==> src/rtl/hovalaag_pkg.sv <==
// Shared definitions for the flow-controlled Hovalaag core.
// Contents:
//   - instruction field bit positions;
//   - per-unit operation encodings;
//   - ALU opcode encodings;
//   - K/L constant extension helpers.
// The helpers return EXT_W bits. Callers narrow the result to their own
// width with a size cast, so any DATA_W/PC_W up to EXT_W is supported.
package hovalaag_pkg;

    localparam int EXT_W = 64;

    // Instruction field positions
    localparam int ALU_LSB = 28;
    localparam int A_LSB   = 26;
    localparam int B_LSB   = 24;
    localparam int C_LSB   = 22;
    localparam int D_BIT   = 21;
    localparam int W_LSB   = 19;
    localparam int F_LSB   = 17;
    localparam int PC_LSB  = 15;
    localparam int O_BIT   = 14;
    localparam int IO_BIT  = 13;
    localparam int LK_BIT  = 12;

    // Unit operation encodings
    localparam logic [1:0] A_HOLD   = 2'b00, A_M    = 2'b01, A_D     = 2'b10, A_IN     = 2'b11;
    localparam logic [1:0] B_HOLD   = 2'b00, B_M    = 2'b01, B_A     = 2'b10, B_K      = 2'b11;
    localparam logic [1:0] C_HOLD   = 2'b00, C_M    = 2'b01, C_DEC   = 2'b10, C_DECNZ  = 2'b11;
    localparam logic [1:0] W_HOLD   = 2'b00, W_M    = 2'b01, W_A     = 2'b10, W_K      = 2'b11;
    localparam logic [1:0] F_HOLD   = 2'b00, F_ZERO = 2'b01, F_NEWF  = 2'b10, F_NOTF   = 2'b11;
    localparam logic [1:0] PC_INC   = 2'b00, PC_JMP = 2'b01, PC_JF   = 2'b10, PC_JNF   = 2'b11;

    // ALU opcodes
    localparam logic [3:0] ALU_A    = 4'd0,  ALU_B    = 4'd1,  ALU_NOTA = 4'd2,  ALU_NOTB = 4'd3;
    localparam logic [3:0] ALU_ADD  = 4'd4,  ALU_SUB  = 4'd5,  ALU_ADC  = 4'd6,  ALU_SBC  = 4'd7;
    localparam logic [3:0] ALU_AND  = 4'd8,  ALU_OR   = 4'd9,  ALU_XOR  = 4'd10, ALU_SHL  = 4'd11;
    localparam logic [3:0] ALU_SHR  = 4'd12, ALU_C    = 4'd13, ALU_RSUB = 4'd14, ALU_ZERO = 4'd15;

    // K constant: 12-bit long form or 6-bit short form, sign-extended
    function automatic logic [EXT_W-1:0] k_ext(input logic [31:0] ins);
        logic [EXT_W-1:0] r;
        if (ins[LK_BIT]) r = {{(EXT_W-12){ins[11]}}, ins[11:0]};
        else             r = {{(EXT_W-6){ins[11]}}, ins[11:6]};
        return r;
    endfunction

    // L constant: 8-bit long form or 6-bit short form, zero-extended
    function automatic logic [EXT_W-1:0] l_ext(input logic [31:0] ins);
        logic [EXT_W-1:0] r;
        if (ins[LK_BIT]) r = {{(EXT_W-8){1'b0}}, ins[7:0]};
        else             r = {{(EXT_W-6){1'b0}}, ins[5:0]};
        return r;
    endfunction

endpackage

==> src/rtl/hovalaag_stall_core_if.sv <==
// Handshake and fetch bundle for hovalaag_stall_core.
// Signal groups:
//   - in1/in2: valid/ready input channels;
//   - out:     valid/ready output channel with a channel select;
//   - fetch:   instr in, pc out;
//   - status:  stall.
// Modports:
//   - master: the core's view;
//   - slave:  the environment's view.
interface hovalaag_stall_core_if #(
    parameter int DATA_W = 12,
    parameter int PC_W   = 8
) ();
    logic [DATA_W-1:0] in1_data;
    logic              in1_valid;
    logic              in1_ready;
    logic [DATA_W-1:0] in2_data;
    logic              in2_valid;
    logic              in2_ready;
    logic [DATA_W-1:0] out_data;
    logic              out_valid;
    logic              out_select;
    logic              out_ready;
    logic [31:0]       instr;
    logic [PC_W-1:0]   pc;
    logic              stall;

    modport master (
        input  in1_data, in1_valid, in2_data, in2_valid, out_ready, instr,
        output in1_ready, in2_ready, out_data, out_valid, out_select, pc, stall
    );

    modport slave (
        output in1_data, in1_valid, in2_data, in2_valid, out_ready, instr,
        input  in1_ready, in2_ready, out_data, out_valid, out_select, pc, stall
    );
endinterface

==> src/rtl/hovalaag_alu.sv <==
// Hovalaag 16-operation ALU. Purely combinational.
// Ports:
//   - op:     ALU opcode;
//   - a/b/c:  operands;
//   - f:      carry/borrow input;
//   - m:      result;
//   - new_f:  carry/borrow/shift-out flag.
// Logic operations produce new_f = 0.
module hovalaag_alu
    import hovalaag_pkg::*;
#(
    parameter int DATA_W = 12
) (
    input  logic [3:0]        op,
    input  logic [DATA_W-1:0] a,
    input  logic [DATA_W-1:0] b,
    input  logic [DATA_W-1:0] c,
    input  logic              f,
    output logic [DATA_W-1:0] m,
    output logic              new_f
);
    logic [DATA_W:0] wide_s;

    // Operation select. For arithmetic ops, the extra top bit of wide_s is
    // the carry, or the borrow for subtractions.
    always_comb begin
        wide_s = '0;
        m      = '0;
        new_f  = 1'b0;
        case (op)
            ALU_A:    m = a;
            ALU_B:    m = b;
            ALU_NOTA: m = ~a;
            ALU_NOTB: m = ~b;
            ALU_ADD:  begin wide_s = {1'b0, a} + {1'b0, b};                          m = wide_s[DATA_W-1:0]; new_f = wide_s[DATA_W]; end
            ALU_SUB:  begin wide_s = {1'b0, a} - {1'b0, b};                          m = wide_s[DATA_W-1:0]; new_f = wide_s[DATA_W]; end
            ALU_ADC:  begin wide_s = {1'b0, a} + {1'b0, b} + {{DATA_W{1'b0}}, f};    m = wide_s[DATA_W-1:0]; new_f = wide_s[DATA_W]; end
            ALU_SBC:  begin wide_s = {1'b0, a} - {1'b0, b} - {{DATA_W{1'b0}}, f};    m = wide_s[DATA_W-1:0]; new_f = wide_s[DATA_W]; end
            ALU_AND:  m = a & b;
            ALU_OR:   m = a | b;
            ALU_XOR:  m = a ^ b;
            ALU_SHL:  begin m = {a[DATA_W-2:0], 1'b0}; new_f = a[DATA_W-1]; end
            ALU_SHR:  begin m = {1'b0, a[DATA_W-1:1]}; new_f = a[0]; end
            ALU_C:    m = c;
            ALU_RSUB: begin wide_s = {1'b0, b} - {1'b0, a};                          m = wide_s[DATA_W-1:0]; new_f = wide_s[DATA_W]; end
            ALU_ZERO: m = '0;
            default:  m = '0;
        endcase
    end
endmodule

==> src/rtl/hovalaag_stall_core.sv <==
// Flow-controlled Hovalaag CPU core.
// Execution:
//   - one instruction per cycle;
//   - an instruction commits only when its IN read and OUT write can both
//     complete;
//   - otherwise stall is raised and all architectural state holds.
// Ports:
//   - clk, rst: clock and asynchronous active-high reset;
//   - bus:      hovalaag_stall_core_if master (in1/in2, out, instr/pc, stall).
module hovalaag_stall_core
    import hovalaag_pkg::*;
#(
    parameter int DATA_W = 12,
    parameter int PC_W   = 8
) (
    input  logic clk,
    input  logic rst,
    hovalaag_stall_core_if.master bus
);
    logic [3:0]        alu_op_s;
    logic [1:0]        a_op_s, b_op_s, c_op_s, w_op_s, f_op_s, pc_op_s;
    logic              d_op_s, o_s, io_s;
    logic [DATA_W-1:0] k_s, in_data_s, alu_m_s, c_dec_s;
    logic [PC_W-1:0]   l_s, pc_inc_s;
    logic              alu_new_f_s, sel_valid_s, in_blocked_s, out_blocked_s, commit_s;
    logic [DATA_W-1:0] a_r, b_r, c_r, d_r, w_r, out_data_r;
    logic              f_r, out_select_r, out_valid_r;
    logic [PC_W-1:0]   pc_r;
    logic [DATA_W-1:0] a_nx_s, b_nx_s, c_nx_s, d_nx_s, w_nx_s;
    logic              f_nx_s;
    logic [PC_W-1:0]   pc_nx_s;

    assign alu_op_s = bus.instr[ALU_LSB +: 4];
    assign a_op_s   = bus.instr[A_LSB +: 2];
    assign b_op_s   = bus.instr[B_LSB +: 2];
    assign c_op_s   = bus.instr[C_LSB +: 2];
    assign d_op_s   = bus.instr[D_BIT];
    assign w_op_s   = bus.instr[W_LSB +: 2];
    assign f_op_s   = bus.instr[F_LSB +: 2];
    assign pc_op_s  = bus.instr[PC_LSB +: 2];
    assign o_s      = bus.instr[O_BIT];
    assign io_s     = bus.instr[IO_BIT];
    assign k_s      = DATA_W'(k_ext(bus.instr));
    assign l_s      = PC_W'(l_ext(bus.instr));

    assign sel_valid_s   = io_s ? bus.in2_valid : bus.in1_valid;
    assign in_data_s     = io_s ? bus.in2_data  : bus.in1_data;
    assign in_blocked_s  = (a_op_s == A_IN) && !sel_valid_s;
    assign out_blocked_s = o_s && out_valid_r && !bus.out_ready;
    // Reset is folded in so nothing is readied or committed while rst is high
    assign commit_s      = !rst && !in_blocked_s && !out_blocked_s;

    assign c_dec_s  = c_r - DATA_W'(1);
    assign pc_inc_s = pc_r + PC_W'(1);

    hovalaag_alu #(.DATA_W(DATA_W)) u_alu (
        .op    (alu_op_s),
        .a     (a_r),
        .b     (b_r),
        .c     (c_r),
        .f     (f_r),
        .m     (alu_m_s),
        .new_f (alu_new_f_s)
    );

    // Next architectural state, applied only when the instruction commits
    always_comb begin
        a_nx_s  = a_r;
        b_nx_s  = b_r;
        c_nx_s  = c_r;
        d_nx_s  = d_r;
        w_nx_s  = w_r;
        f_nx_s  = f_r;
        pc_nx_s = pc_inc_s;
        case (a_op_s)
            A_M:     a_nx_s = alu_m_s;
            A_D:     a_nx_s = d_r;
            A_IN:    a_nx_s = in_data_s;
            default: a_nx_s = a_r;
        endcase
        case (b_op_s)
            B_M:     b_nx_s = alu_m_s;
            B_A:     b_nx_s = a_r;
            B_K:     b_nx_s = k_s;
            default: b_nx_s = b_r;
        endcase
        if (d_op_s) d_nx_s = a_r;
        else        d_nx_s = d_r;
        case (w_op_s)
            W_M:     w_nx_s = alu_m_s;
            W_A:     w_nx_s = a_r;
            W_K:     w_nx_s = k_s;
            default: w_nx_s = w_r;
        endcase
        case (f_op_s)
            F_ZERO:  f_nx_s = ~|{alu_new_f_s, alu_m_s};
            F_NEWF:  f_nx_s = alu_new_f_s;
            F_NOTF:  f_nx_s = ~alu_new_f_s;
            default: f_nx_s = f_r;
        endcase
        case (c_op_s)
            C_M:            c_nx_s = alu_m_s;
            C_DEC, C_DECNZ: c_nx_s = c_dec_s;
            default:        c_nx_s = c_r;
        endcase
        // DECNZ with a non-zero result overrides the PC field
        if ((c_op_s == C_DECNZ) && (c_dec_s != '0)) begin
            pc_nx_s = l_s;
        end else begin
            case (pc_op_s)
                PC_JMP:  pc_nx_s = l_s;
                PC_JF:   pc_nx_s = f_nx_s ? l_s : pc_inc_s;
                PC_JNF:  pc_nx_s = f_nx_s ? pc_inc_s : l_s;
                default: pc_nx_s = pc_inc_s;
            endcase
        end
    end

    // Architectural registers: update on commit, hold through stalls
    always_ff @(posedge clk or posedge rst) begin
        if (rst) begin
            a_r  <= '0;
            b_r  <= '0;
            c_r  <= '0;
            d_r  <= '0;
            w_r  <= '0;
            f_r  <= 1'b0;
            pc_r <= '0;
        end else if (commit_s) begin
            a_r  <= a_nx_s;
            b_r  <= b_nx_s;
            c_r  <= c_nx_s;
            d_r  <= d_nx_s;
            w_r  <= w_nx_s;
            f_r  <= f_nx_s;
            pc_r <= pc_nx_s;
        end
    end

    // Output holding register; captures W as it was before this instruction
    always_ff @(posedge clk or posedge rst) begin
        if (rst) begin
            out_data_r   <= '0;
            out_select_r <= 1'b0;
            out_valid_r  <= 1'b0;
        end else if (commit_s && o_s) begin
            out_data_r   <= w_r;
            out_select_r <= io_s;
            out_valid_r  <= 1'b1;
        end else if (out_valid_r && bus.out_ready) begin
            out_valid_r  <= 1'b0;
        end
    end

    assign bus.in1_ready  = commit_s && (a_op_s == A_IN) && !io_s;
    assign bus.in2_ready  = commit_s && (a_op_s == A_IN) && io_s;
    assign bus.stall      = !rst && !commit_s;
    assign bus.pc         = pc_r;
    assign bus.out_data   = out_data_r;
    assign bus.out_select = out_select_r;
    assign bus.out_valid  = out_valid_r;
endmodule

==> src/flat_wrapper.sv <==
// flat-port wrapper written by rule: the top's interface ports become plain ports
module hovalaag_stall_core_flat import hovalaag_pkg::*;
#(
    parameter int DATA_W = 12,
    parameter int PC_W   = 8
)
  (clk, rst, bus_in1_data, bus_in1_valid, bus_in2_data, bus_in2_valid, bus_out_ready, bus_instr, bus_in1_ready, bus_in2_ready, bus_out_data, bus_out_valid, bus_out_select, bus_pc, bus_stall);
  hovalaag_stall_core_if #(.DATA_W(DATA_W), .PC_W(PC_W)) bus_i ();
  input  logic clk;
  input  logic rst;
  input wire logic [$bits(bus_i.in1_data)-1:0] bus_in1_data;
  input wire logic [$bits(bus_i.in1_valid)-1:0] bus_in1_valid;
  input wire logic [$bits(bus_i.in2_data)-1:0] bus_in2_data;
  input wire logic [$bits(bus_i.in2_valid)-1:0] bus_in2_valid;
  input wire logic [$bits(bus_i.out_ready)-1:0] bus_out_ready;
  input wire logic [$bits(bus_i.instr)-1:0] bus_instr;
  output wire logic [$bits(bus_i.in1_ready)-1:0] bus_in1_ready;
  output wire logic [$bits(bus_i.in2_ready)-1:0] bus_in2_ready;
  output wire logic [$bits(bus_i.out_data)-1:0] bus_out_data;
  output wire logic [$bits(bus_i.out_valid)-1:0] bus_out_valid;
  output wire logic [$bits(bus_i.out_select)-1:0] bus_out_select;
  output wire logic [$bits(bus_i.pc)-1:0] bus_pc;
  output wire logic [$bits(bus_i.stall)-1:0] bus_stall;
  assign bus_i.in1_data = bus_in1_data;
  assign bus_i.in1_valid = bus_in1_valid;
  assign bus_i.in2_data = bus_in2_data;
  assign bus_i.in2_valid = bus_in2_valid;
  assign bus_i.out_ready = bus_out_ready;
  assign bus_i.instr = bus_instr;
  assign bus_in1_ready = bus_i.in1_ready;
  assign bus_in2_ready = bus_i.in2_ready;
  assign bus_out_data = bus_i.out_data;
  assign bus_out_valid = bus_i.out_valid;
  assign bus_out_select = bus_i.out_select;
  assign bus_pc = bus_i.pc;
  assign bus_stall = bus_i.stall;
  hovalaag_stall_core #(.DATA_W(DATA_W), .PC_W(PC_W)) u_core (.clk(clk), .rst(rst), .bus(bus_i));
endmodule
==> config.mk <==
export PLATFORM = asap7
export DESIGN_NAME = hovalaag_stall_core_flat
export DESIGN_NICKNAME = d
export VERILOG_FILES = /design/src/rtl/hovalaag_pkg.sv /design/src/rtl/hovalaag_stall_core_if.sv /design/src/rtl/hovalaag_alu.sv /design/src/rtl/hovalaag_stall_core.sv /design/src/flat_wrapper.sv
export SDC_FILE = /design/constraint.sdc
export NUM_CORES = 1
export LEC_CHECK = 0
export ABC_AREA = 1
export ABC_CLOCK_PERIOD_IN_PS = 1150
export BUFFER_PORTS_ARGS = -buffer_cell BUFx2_ASAP7_75t_R
export CAP_MARGIN = 10
export CELL_PAD_IN_SITES_DETAIL_PLACEMENT = 1
export CELL_PAD_IN_SITES_GLOBAL_PLACEMENT = 1
export CORE_ASPECT_RATIO = 2
export CORE_UTILIZATION = 50
export CORNER = BC
export CTS_CLUSTER_DIAMETER = 30
export DETAILED_ROUTE_END_ITERATION = 8
export HOLD_SLACK_MARGIN = 2.0
export PLACE_DENSITY = 0.91
export SYNTH_ARGS = -nofsm -noshare
export SYNTH_HDL_FRONTEND = slang
export SYNTH_HIERARCHICAL = 1
export SYNTH_MINIMUM_KEEP_SIZE = 0
export SYNTH_SLANG_ARGS = --single-unit
==> constraint.sdc <==
# times in ps, capacitances in fF
create_clock -name clk -period 1150 [get_ports clk]
set_input_delay 115 -clock clk [delete_from_list [all_inputs] [get_ports clk]]
set_output_delay 115 -clock clk [all_outputs]
set_load 2 [all_outputs]
-- After elaboration in Yosys (flattened, before gate mapping)
Cells that the tools add are included.
- register bits after elaboration: 83
- logic and storage cells: 107
- muxes and demuxes: 17
- bitwise logic cells: 6
- reductions and logical operators: 34
- eq/ne operators: 33
- add/subtract/negate cells: 7
- operator list (operator ; number):
    case mux 12 bit (16 select lines) ; 1
    case mux 12 bit (3 select lines) ; 3
    == test 4 bit (second input constant) ; 8
    2-to-1 mux 8 bit ; 4
    subtractor 12 x 12 -> 13 bit ; 2
    == test 2 bit (second input constant) ; 12
    inverter 12 bit ; 2
    case mux 12 bit (2 select lines) ; 1
    case mux 8 bit (3 select lines) ; 1
    == test 4 x 3 -> 1 bit (second input constant) ; 4
    adder 12 x 12 -> 13 bit ; 1
    adder 13 x 1 -> 13 bit ; 1
    OR reduction 13 bit ; 1
    subtractor 13 x 1 -> 13 bit ; 1
    AND 12 bit ; 1
    == test 2 x 1 -> 1 bit (second input constant) ; 6
    logical AND 1 bit ; 12
    2-to-1 mux 12 bit ; 1
    bitwise OR 12 bit ; 1
    nonzero test 12 bit ; 1
    subtractor 12 x 1 -> 12 bit (second input constant) ; 1
    XOR 12 bit ; 1
    2-to-1 mux 11 bit ; 1
    AND reduction 2 bit ; 5
    12 further kinds ; 25

-- Depth between registers and ports, before layout
Gate-level depths: netlist of run 1.
- word-level depth: 9
- depth in mapped cells: 26

-- Modules after synthesis
Netlist of run 1, hierarchy kept.
- modules (own cells, without submodules) (module ; instances ; cells an instance ; sequential area each (µm²) ; area each (µm²)):
    hovalaag_stall_core ; 1 ; 633 ; 31.464 ; 80.482
    hovalaag_alu ; 1 ; 620 ; 0.000 ; 61.994

-- Worst setup path after synthesis of run 1
Ideal clock, no wire load.
- path kind: reg-to-reg
- start point: reg u_core.a_r[1]
- end point: reg u_core.pc_r[0] (netlist: u_core/bus.pc[0])
- library setup time: 15.2 ps
- path buffers: 1
- data required time: 1134.8 ps
- cell stages (with the launch flop): 25
- clock period less this slack: 459.4 ps
- path slack: 690.6 ps
- data arrival time: 444.2 ps
- path through: DFFASRHQNx1 -> INVx1 -> BUFx3 -> INVx2 -> FAx1 -> INVx1 -> NOR2x2 -> NAND2x1 -> NAND2x2 -> XOR2x2 -> NOR2x2 -> NAND3x1 -> NOR3x2 -> XOR2x2 -> AOI21x1 -> AOI21x1 -> NOR2x1 -> NAND2x1 -> NOR2x1 -> NAND2x1 -> AOI21x1 -> XNOR2x2 -> NAND2x1 -> NOR2x1 -> OAI21x1
- word-level cells in the longest chain between the ends: 9
- elaborated cells on any way between the ends: 19
- RTL lines (what ; line ; text):
    from (decl) ; hovalaag_stall_core.sv:26 ; logic [DATA_W-1:0] a_r, b_r, c_r, d_r, w_r, out_data_r;
    from (signal assigned) ; hovalaag_stall_core.sv:130 ; a_r <= a_nx_s;
    subtractor 12 x 12 -> 13 bit / adder 12 x 12 -> 13 bit (equally long branches) ; -- ;
    subtractor 13 x 1 -> 13 bit / adder 13 x 1 -> 13 bit (equally long branches) ; hovalaag_alu.sv:38, hovalaag_alu.sv:37 ;
    case mux 12 bit (16 select lines) (*) ; hovalaag_alu.sv:30 ; case (op)
    named net u_core.alu_m_s[9] ; hovalaag_stall_core.sv:23 ; logic [DATA_W-1:0] k_s, in_data_s, alu_m_s, c_dec_s;
    OR reduction 13 bit (*) ; hovalaag_stall_core.sv:96 ; F_ZERO: f_nx_s = ~|{alu_new_f_s, alu_m_s};
    logical NOT 1 bit (*) ; hovalaag_stall_core.sv:96 ;
    case mux 1 bit (3 select lines) (*) ; hovalaag_stall_core.sv:95 ; case (f_op_s)
    2-to-1 mux 8 bit (on tied branches) ; hovalaag_stall_core.sv:113, hovalaag_stall_core.sv:112 ;
    case mux 8 bit (3 select lines) (*) ; hovalaag_stall_core.sv:110 ; case (pc_op_s)
    2-to-1 mux 8 bit (*) ; hovalaag_stall_core.sv:107 ; if ((c_op_s == C_DECNZ) && (c_dec_s != '0)) begin
    to (signal assigned) ; hovalaag_stall_core.sv:136 ; pc_r <= pc_nx_s;
    to (decl) ; hovalaag_stall_core.sv:28 ; logic [PC_W-1:0] pc_r;
Mark *: on every way through the listed nets, which the timed path passes. The rest lies on a longest branch.
A chain may end at the register's enable or synchronous reset.

-- Worst setup path in the final report of run 1
Same ends and word-level chain as after synthesis.

==> metrics.txt, run 1 <==
Tmin final 526 ps; Tot Pwr 0.937 mW; final setup fails 0; VDD IR max 1.34 mV; CTS clk-pin slew, worst paths 14 ps; IO Count 86; LEAKAGE 86.5 nW; GR Util M3 0.307; CP arrival 554 ps; GR Util M4 0.0275; grt peak-use layer M3; Hold Buf Count CTS 0; Detailed Routing Iterations Pass 1 6; P&R area growth vs syn 9.13%; first-pass GRT wire length 6160 microns; grt total ovfl 0; share of the synthesized area in the top cell type 0.221; CTS Buffer Depth 2; Core Rows 88; M2 wire length 1300 microns; Routed WL per cell 2.60 microns; syn avg cell area 0.114 sq um; share of cells above drive strength 1 0.252; total core area 282 sq um; Setup Buffers After CTS 0; cts repair resizes 0; dominant cells by area after synthesis DFFASRHQNx1 22%, NAND2x1 9.6%, NOR2x1 9.0%; TNS Setup 0 ps; Flop pwr share 0.184; yosys warns 34; Seq/Total Area, Yosys 0.221; fin nets 1446; post-synth cell types 48; routed vias 11855; port bufs 85; Setup crit end u_core/bus.pc[0]; Die Height 25.9 microns; Finished Layout Cells 1562; M2 Usage GRT 0.294; hpwl dp 3340 microns; width of the die 13.9 microns; synthesized instance count 1253; initial DRC count 277; CTS tree built; final worst-path cycle share 0.457; most common cell after layout, fill and taps aside INVx1; die area 361 sq um; final wirelength 4060 microns; synthesized area 142 sq um; DRC violations left 0; Skew-Pair Late Insertion Delay 42 ps; worst reg2reg setup slack 624 ps; crit path max fanout 10; GPL Wtd Cong 0.619; CTS Buf Count 9; P_sw 0.485 mW; CP startpoint u_core/a_r[1]; most frequent cells in the layout 177 x INVx1, 157 x NAND2x1, 147 x NOR2x1, 119 x AO21x1, 87 x OA21x2; reg-to-reg startpoint u_core/a_r[1]; fin. max-slew vios 0; largest area contributor in the netlist DFFASRHQNx1; PD cells 6020 nW/um^2; clock power share 0.099; crit path kind reg2reg; Cell Count Post-Placement 1547; RSZ-0062 raised after global routing false; reg2reg end u_core/bus.pc[0]; Gate power share 0.717; Antenna diodes 0; Avg Vias per Cell 7.59; Worst Path Required 1178 ps; Fmax 1.90 GHz; Clock Sinks 83; M4 wire len 470 microns; P_int 0.452 mW; H-tree lvl count 3; DR WL M3 2190 microns; cells on worst reg2reg path 23; crit path launch type register; effective utilization at floorplan 0.505; status finished, final reports clean; vias in the first global route 11152; largest net degree at the start of global routing 46; sw frac 0.517; Worst Setup End Kind register; clk_skew 3.09 ps; max-cap violations 0; Synth Register Bits 83; slew at the pin closest to its max-slew limit 171 ps; relative slew slack 0.466; Hold Vio Cnt, Final 0; Total GRT Usage 0.136; HP Class reg2reg; ANT nets after route 0; clk root buf BUFx8
cell families after synthesis:
| family | after synthesis | synth area share |
|---|---|---|
| DFF | 83 | 0.221 |
| other | 1 | 0.000307 |
| AOI/OAI and AO/OA | 400 | 0.308 |
| xor gates and xnor gates | 43 | 0.0485 |
| and+or+nand+nor | 470 | 0.318 |
| buffers and inverters | 249 | 0.0960 |
| adders and majority gates | 7 | 0.00798 |
worst min path at each step:
stage / start / to / slack [ps] / depth (start not counted)
2_1_floorplan: u_core/f_r / u_core/f_r / 37 / 1
3_3_place_gp: u_core/f_r / u_core/f_r / 38 / 1
3_5_place_dp: u_core/f_r / u_core/f_r / 40 / 1
4_1_cts: u_core/f_r / u_core/f_r / 40 / 1
5_1_grt: u_core/f_r / u_core/f_r / 41 / 1
6_report: u_core/f_r / u_core/f_r / 41 / 1
registers in the layout, summed over array words and instances (netlist names):
name                   cells
u_core/a_r                12
u_core/b_r                12
u_core/bus.out_data       12
u_core/bus.out_select      1
u_core/bus.out_valid       1
u_core/bus.pc              8
u_core/c_r                12
u_core/d_r                12
u_core/f_r                 1
u_core/w_r                12
synthesized netlist by cell type, drive strengths merged:
master,number
AOI221,1
INV,199
XOR2,40
NOR3,6
OAI21,53
AND2,56
TIEHI,1
AO32,19
OA211,1
AND5,2
OR4,9
BUF,50
AOI22,18
OR2,4
DFFASRHQN,83
XNOR2,3
AND3,35
NAND2,172
NOR2,160
AOI211,3
AND4,2
FA,3
AOI21,55
NAND3,17
OAI22,7
AO221,30
MAJ,4
AO21,120
OR5,7
AO22,6
OA21,87
critical path, cell delays in order (launching register included):
cell         delay [ps]
DFFASRHQNx1          59
INVx1                48
INVx2                25
FAx1                 20
INVx1                21
NOR2x2               13
NAND2x1              15
NAND2x2              17
XOR2x2               30
NOR2x2               12
NAND3x1              21
NOR3x2               20
XOR2x2               28
AOI21x1               8
AOI21x1              23
NOR2x1               13
NAND2x1              12
NOR2x1               11
NAND2x1              13
AOI21x1              11
XNOR2x2              21
NAND2x1              32
NOR2x1               18
OAI21x1              12
layout make-up:
type | instances | area, sq um
Sequential cell | 83 | 31.5
Multi-Input combinational cell | 920 | 97.3
Inverter | 199 | 9.23
Tap cell | 176 | 5.13
Timing Repair Buffer | 86 | 6.28
Fill cell | 2181 | 127
Clock inverter | 3 | 0.233
Tie cell | 83 | 3.63
Clock buffer | 12 | 2.22
through the flow:
stage          hold slack [ps]   util  instance area [sq um]  worst slack [ps]
3_3_place_gp              38.1  0.542                    153               641
6_report                  40.9  0.551                    155               624
4_1_cts                   40.5  0.551                    155               629
3_5_place_dp              40.2  0.542                    153               634
5_1_grt                   41.2  0.551                    155               608
2_1_floorplan             36.9      -                    146               691
metal layers:
| layer | vias to the layer above | share of wire |
|---|---|---|
| M4 | 83 | 0.12 |
| M3 | 875 | 0.54 |
| M5 | 5 | 0.023 |
| M7 | - | 0 |
| M6 | 0 | 0.0022 |
| M1 | 4324 | - |
| M2 | 6568 | 0.32 |
power groups by stage:
| stage | Clock [mW] | Sequential (mW) | Combinational (mW) |
|---|---|---|---|
| 3_3_place_gp | 0 | 0.173 | 0.652 |
| 5_1_grt | 0.0959 | 0.175 | 0.695 |
| 6_report | 0.0926 | 0.173 | 0.671 |
| 3_5_place_dp | 0 | 0.175 | 0.665 |
| 4_1_cts | 0.0924 | 0.173 | 0.667 |
| 2_1_floorplan | 0 | 0.169 | 0.592 |
No activity file was read; power rests on OpenSTA's default activity.
==> run 2, diff against run 1 <==
--- a/config.mk
+++ b/config.mk
@@ -6,18 +6,18 @@
 export NUM_CORES = 1
 export LEC_CHECK = 0
 export ABC_AREA = 1
-export ABC_CLOCK_PERIOD_IN_PS = 1150
+export ABC_CLOCK_PERIOD_IN_PS = 530
 export BUFFER_PORTS_ARGS = -buffer_cell BUFx2_ASAP7_75t_R
 export CAP_MARGIN = 10
 export CELL_PAD_IN_SITES_DETAIL_PLACEMENT = 1
 export CELL_PAD_IN_SITES_GLOBAL_PLACEMENT = 1
 export CORE_ASPECT_RATIO = 2
-export CORE_UTILIZATION = 50
+export CORE_UTILIZATION = 48
 export CORNER = BC
 export CTS_CLUSTER_DIAMETER = 30
 export DETAILED_ROUTE_END_ITERATION = 8
 export HOLD_SLACK_MARGIN = 2.0
-export PLACE_DENSITY = 0.91
+export PLACE_DENSITY = 0.88
 export SYNTH_ARGS = -nofsm -noshare
 export SYNTH_HDL_FRONTEND = slang
 export SYNTH_HIERARCHICAL = 1
==> constraint.sdc (replaced) <==
# times in ps, capacitances in fF
create_clock -name clk -period 530 [get_ports clk]
set_input_delay 53 -clock clk [delete_from_list [all_inputs] [get_ports clk]]
set_output_delay 53 -clock clk [all_outputs]
set_load 2 [all_outputs]
==> metrics.txt, run 2 (same netlist as run 1, synthesis figures left out) <==
Total GRT Usage 0.146; HP Class in2reg; CP startpoint u_core/a_r[0]; Setup Buffers After CTS 0; hpwl dp 3800 microns; most common cell after layout, fill and taps aside INVx1; top routing layer used M5; Avg Vias per Cell 7.52; Skew-Pair Late Insertion Delay 43 ps; Final Cell Area 157 sq um; cts repair resizes 0; final setup fails 0; initial DRC count 151; LEAKAGE 87.2 nW; Hold Buf Count CTS 0; P&R area growth vs syn 9.91%; width of the die 14.2 microns; Critical Path Most Common Cell NAND2x1; Antenna diodes 0; Setup crit end u_core/bus.pc[6]; DRC violations left 0; die area 374 sq um; M2 wire length 1110 microns; IO Count 86; Worst Path Required 558 ps; slew at the pin closest to its max-slew limit 170 ps; TNS Setup 0 ps; Critical Path Stages 24; CTS Buf Count 9; final worst-path cycle share 0.950; Slowest-stage cell, CP DFFASRHQNx1; H-tree lvl count 3; final wirelength 4480 microns; CTS Buffer Depth 2; Worst Setup End Kind register; crit path max fanout 10; reg-to-reg startpoint u_core/a_r[0]; clk root buf BUFx8; fin nets 1460; crit path launch type register; WP buf/inv 3; ANT nets after route 0; CP delay by family, top simple AND/OR/NAND/NOR gates; Post-DP Area 154 sq um; GPL Wtd Cong 0.637; CTS tree built; M4 wire len 281 microns; most frequent cells in the layout 177 x INVx1, 157 x NAND2x1, 147 x NOR2x1, 119 x AO21x1, 87 x OA21x2; Tmin final 504 ps; Fmax 1.99 GHz; relative slew slack 0.468; total core area 292 sq um; share of cells above drive strength 1 0.260; port bufs 85; crit-path max cell delay 50 ps; cells along the critical path INVx1 > NOR2x1 > FAx1 > INVx1 > NOR2x2 > NAND2x1 > NAND2x2 > XOR2x2 > NOR2x2 > NAND3x1 > NOR3x2 > NAND3x1 > NAND2x1 > AOI21x1 > NAND2x1 > NOR2x1 > NAND2x1 > OAI21x1 > INVx1 > AOI21x1 > XNOR2x2 > NAND2x1 > NOR2x1 > OAI21x1; fin. max-slew vios 0; crit path kind reg2reg; grt total ovfl 0; vias in the first global route 11693; cells on worst reg2reg path 24; PD cells 13100 nW/um^2; effective utilization at floorplan 0.488; worst reg2reg setup slack 26 ps; max-cap violations 0; CP arrival 531 ps; reg2reg end u_core/bus.pc[6]; clk_skew 3.30 ps; DR WL M3 2680 microns; routed vias 11870; Detailed Routing Iterations Pass 1 5; CTS clk-pin slew, worst paths 15 ps; Hold Vio Cnt, Final 0; first-pass GRT wire length 6540 microns; Die Height 26.4 microns; Routed WL per cell 2.83 microns; largest net degree at the start of global routing 55; RSZ-0062 raised after global routing false; Core Rows 89; VDD IR max 3.01 mV; Clock Sinks 83; status finished, final reports clean
==> run 2: tightest hold or removal path: stages <==
cell and delay [ps]:
BUFx2 10, INVx1 6, AO21x1 14
==> run 2: through the flow <==
stage	std cells	hold WS, ps	power (mW)	setup WS, ps	util
after detailed placement	1563	39.3	1.85	37.1	0.529
final	1579	26.8	2.06	26.3	0.536
after global placement	1563	37.9	1.83	43.0	0.529
after CTS	1579	25.1	2.04	32.0	0.536
after floorplan	1335	36.9	1.65	70.6	-
after global routing	1579	25.2	2.11	10.5	0.536
==> run 2: worst min path at each step <==
stage / from / endpoint / slack [ps] / cells past startpoint
finish: bus_out_ready / u_core/bus.out_valid / 27 / 3
global route: bus_instr[4] / u_core/bus.pc[4] / 25 / 3
CTS: bus_out_ready / u_core/bus.out_valid / 25 / 3
detailed placement: u_core/f_r / u_core/f_r / 39 / 1
global placement: u_core/f_r / u_core/f_r / 38 / 1
floorplan: u_core/f_r / u_core/f_r / 37 / 1
==> run 2: area by class of cell <==
class                   count  area [sq um]
multi-input cells         920          97.3
clock buffers              11          1.82
tie cells                  83          3.63
inverters                 199          9.23
clock inverters             5         0.452
well taps                 178          5.19
repair buffers            100          7.51
fillers                  2278           135
flip-flops and latches     83          31.5
==> run 2: routing by layer <==
layer | vias to the layer above | track usage
M4 | 183 | 0.0244
M1 | 4352 | -
M2 | 6597 | 0.214
M5 | 0 | 0.0879
M6 | 0 | 0
M7 | - | 0
M3 | 738 | 0.367
==> run 2: power breakdown <==
part	internal (mW)	switching [mW]
combinational	0.572	0.919
sequential	0.309	0.0674
clock	0.0938	0.0944
total	0.974	1.08
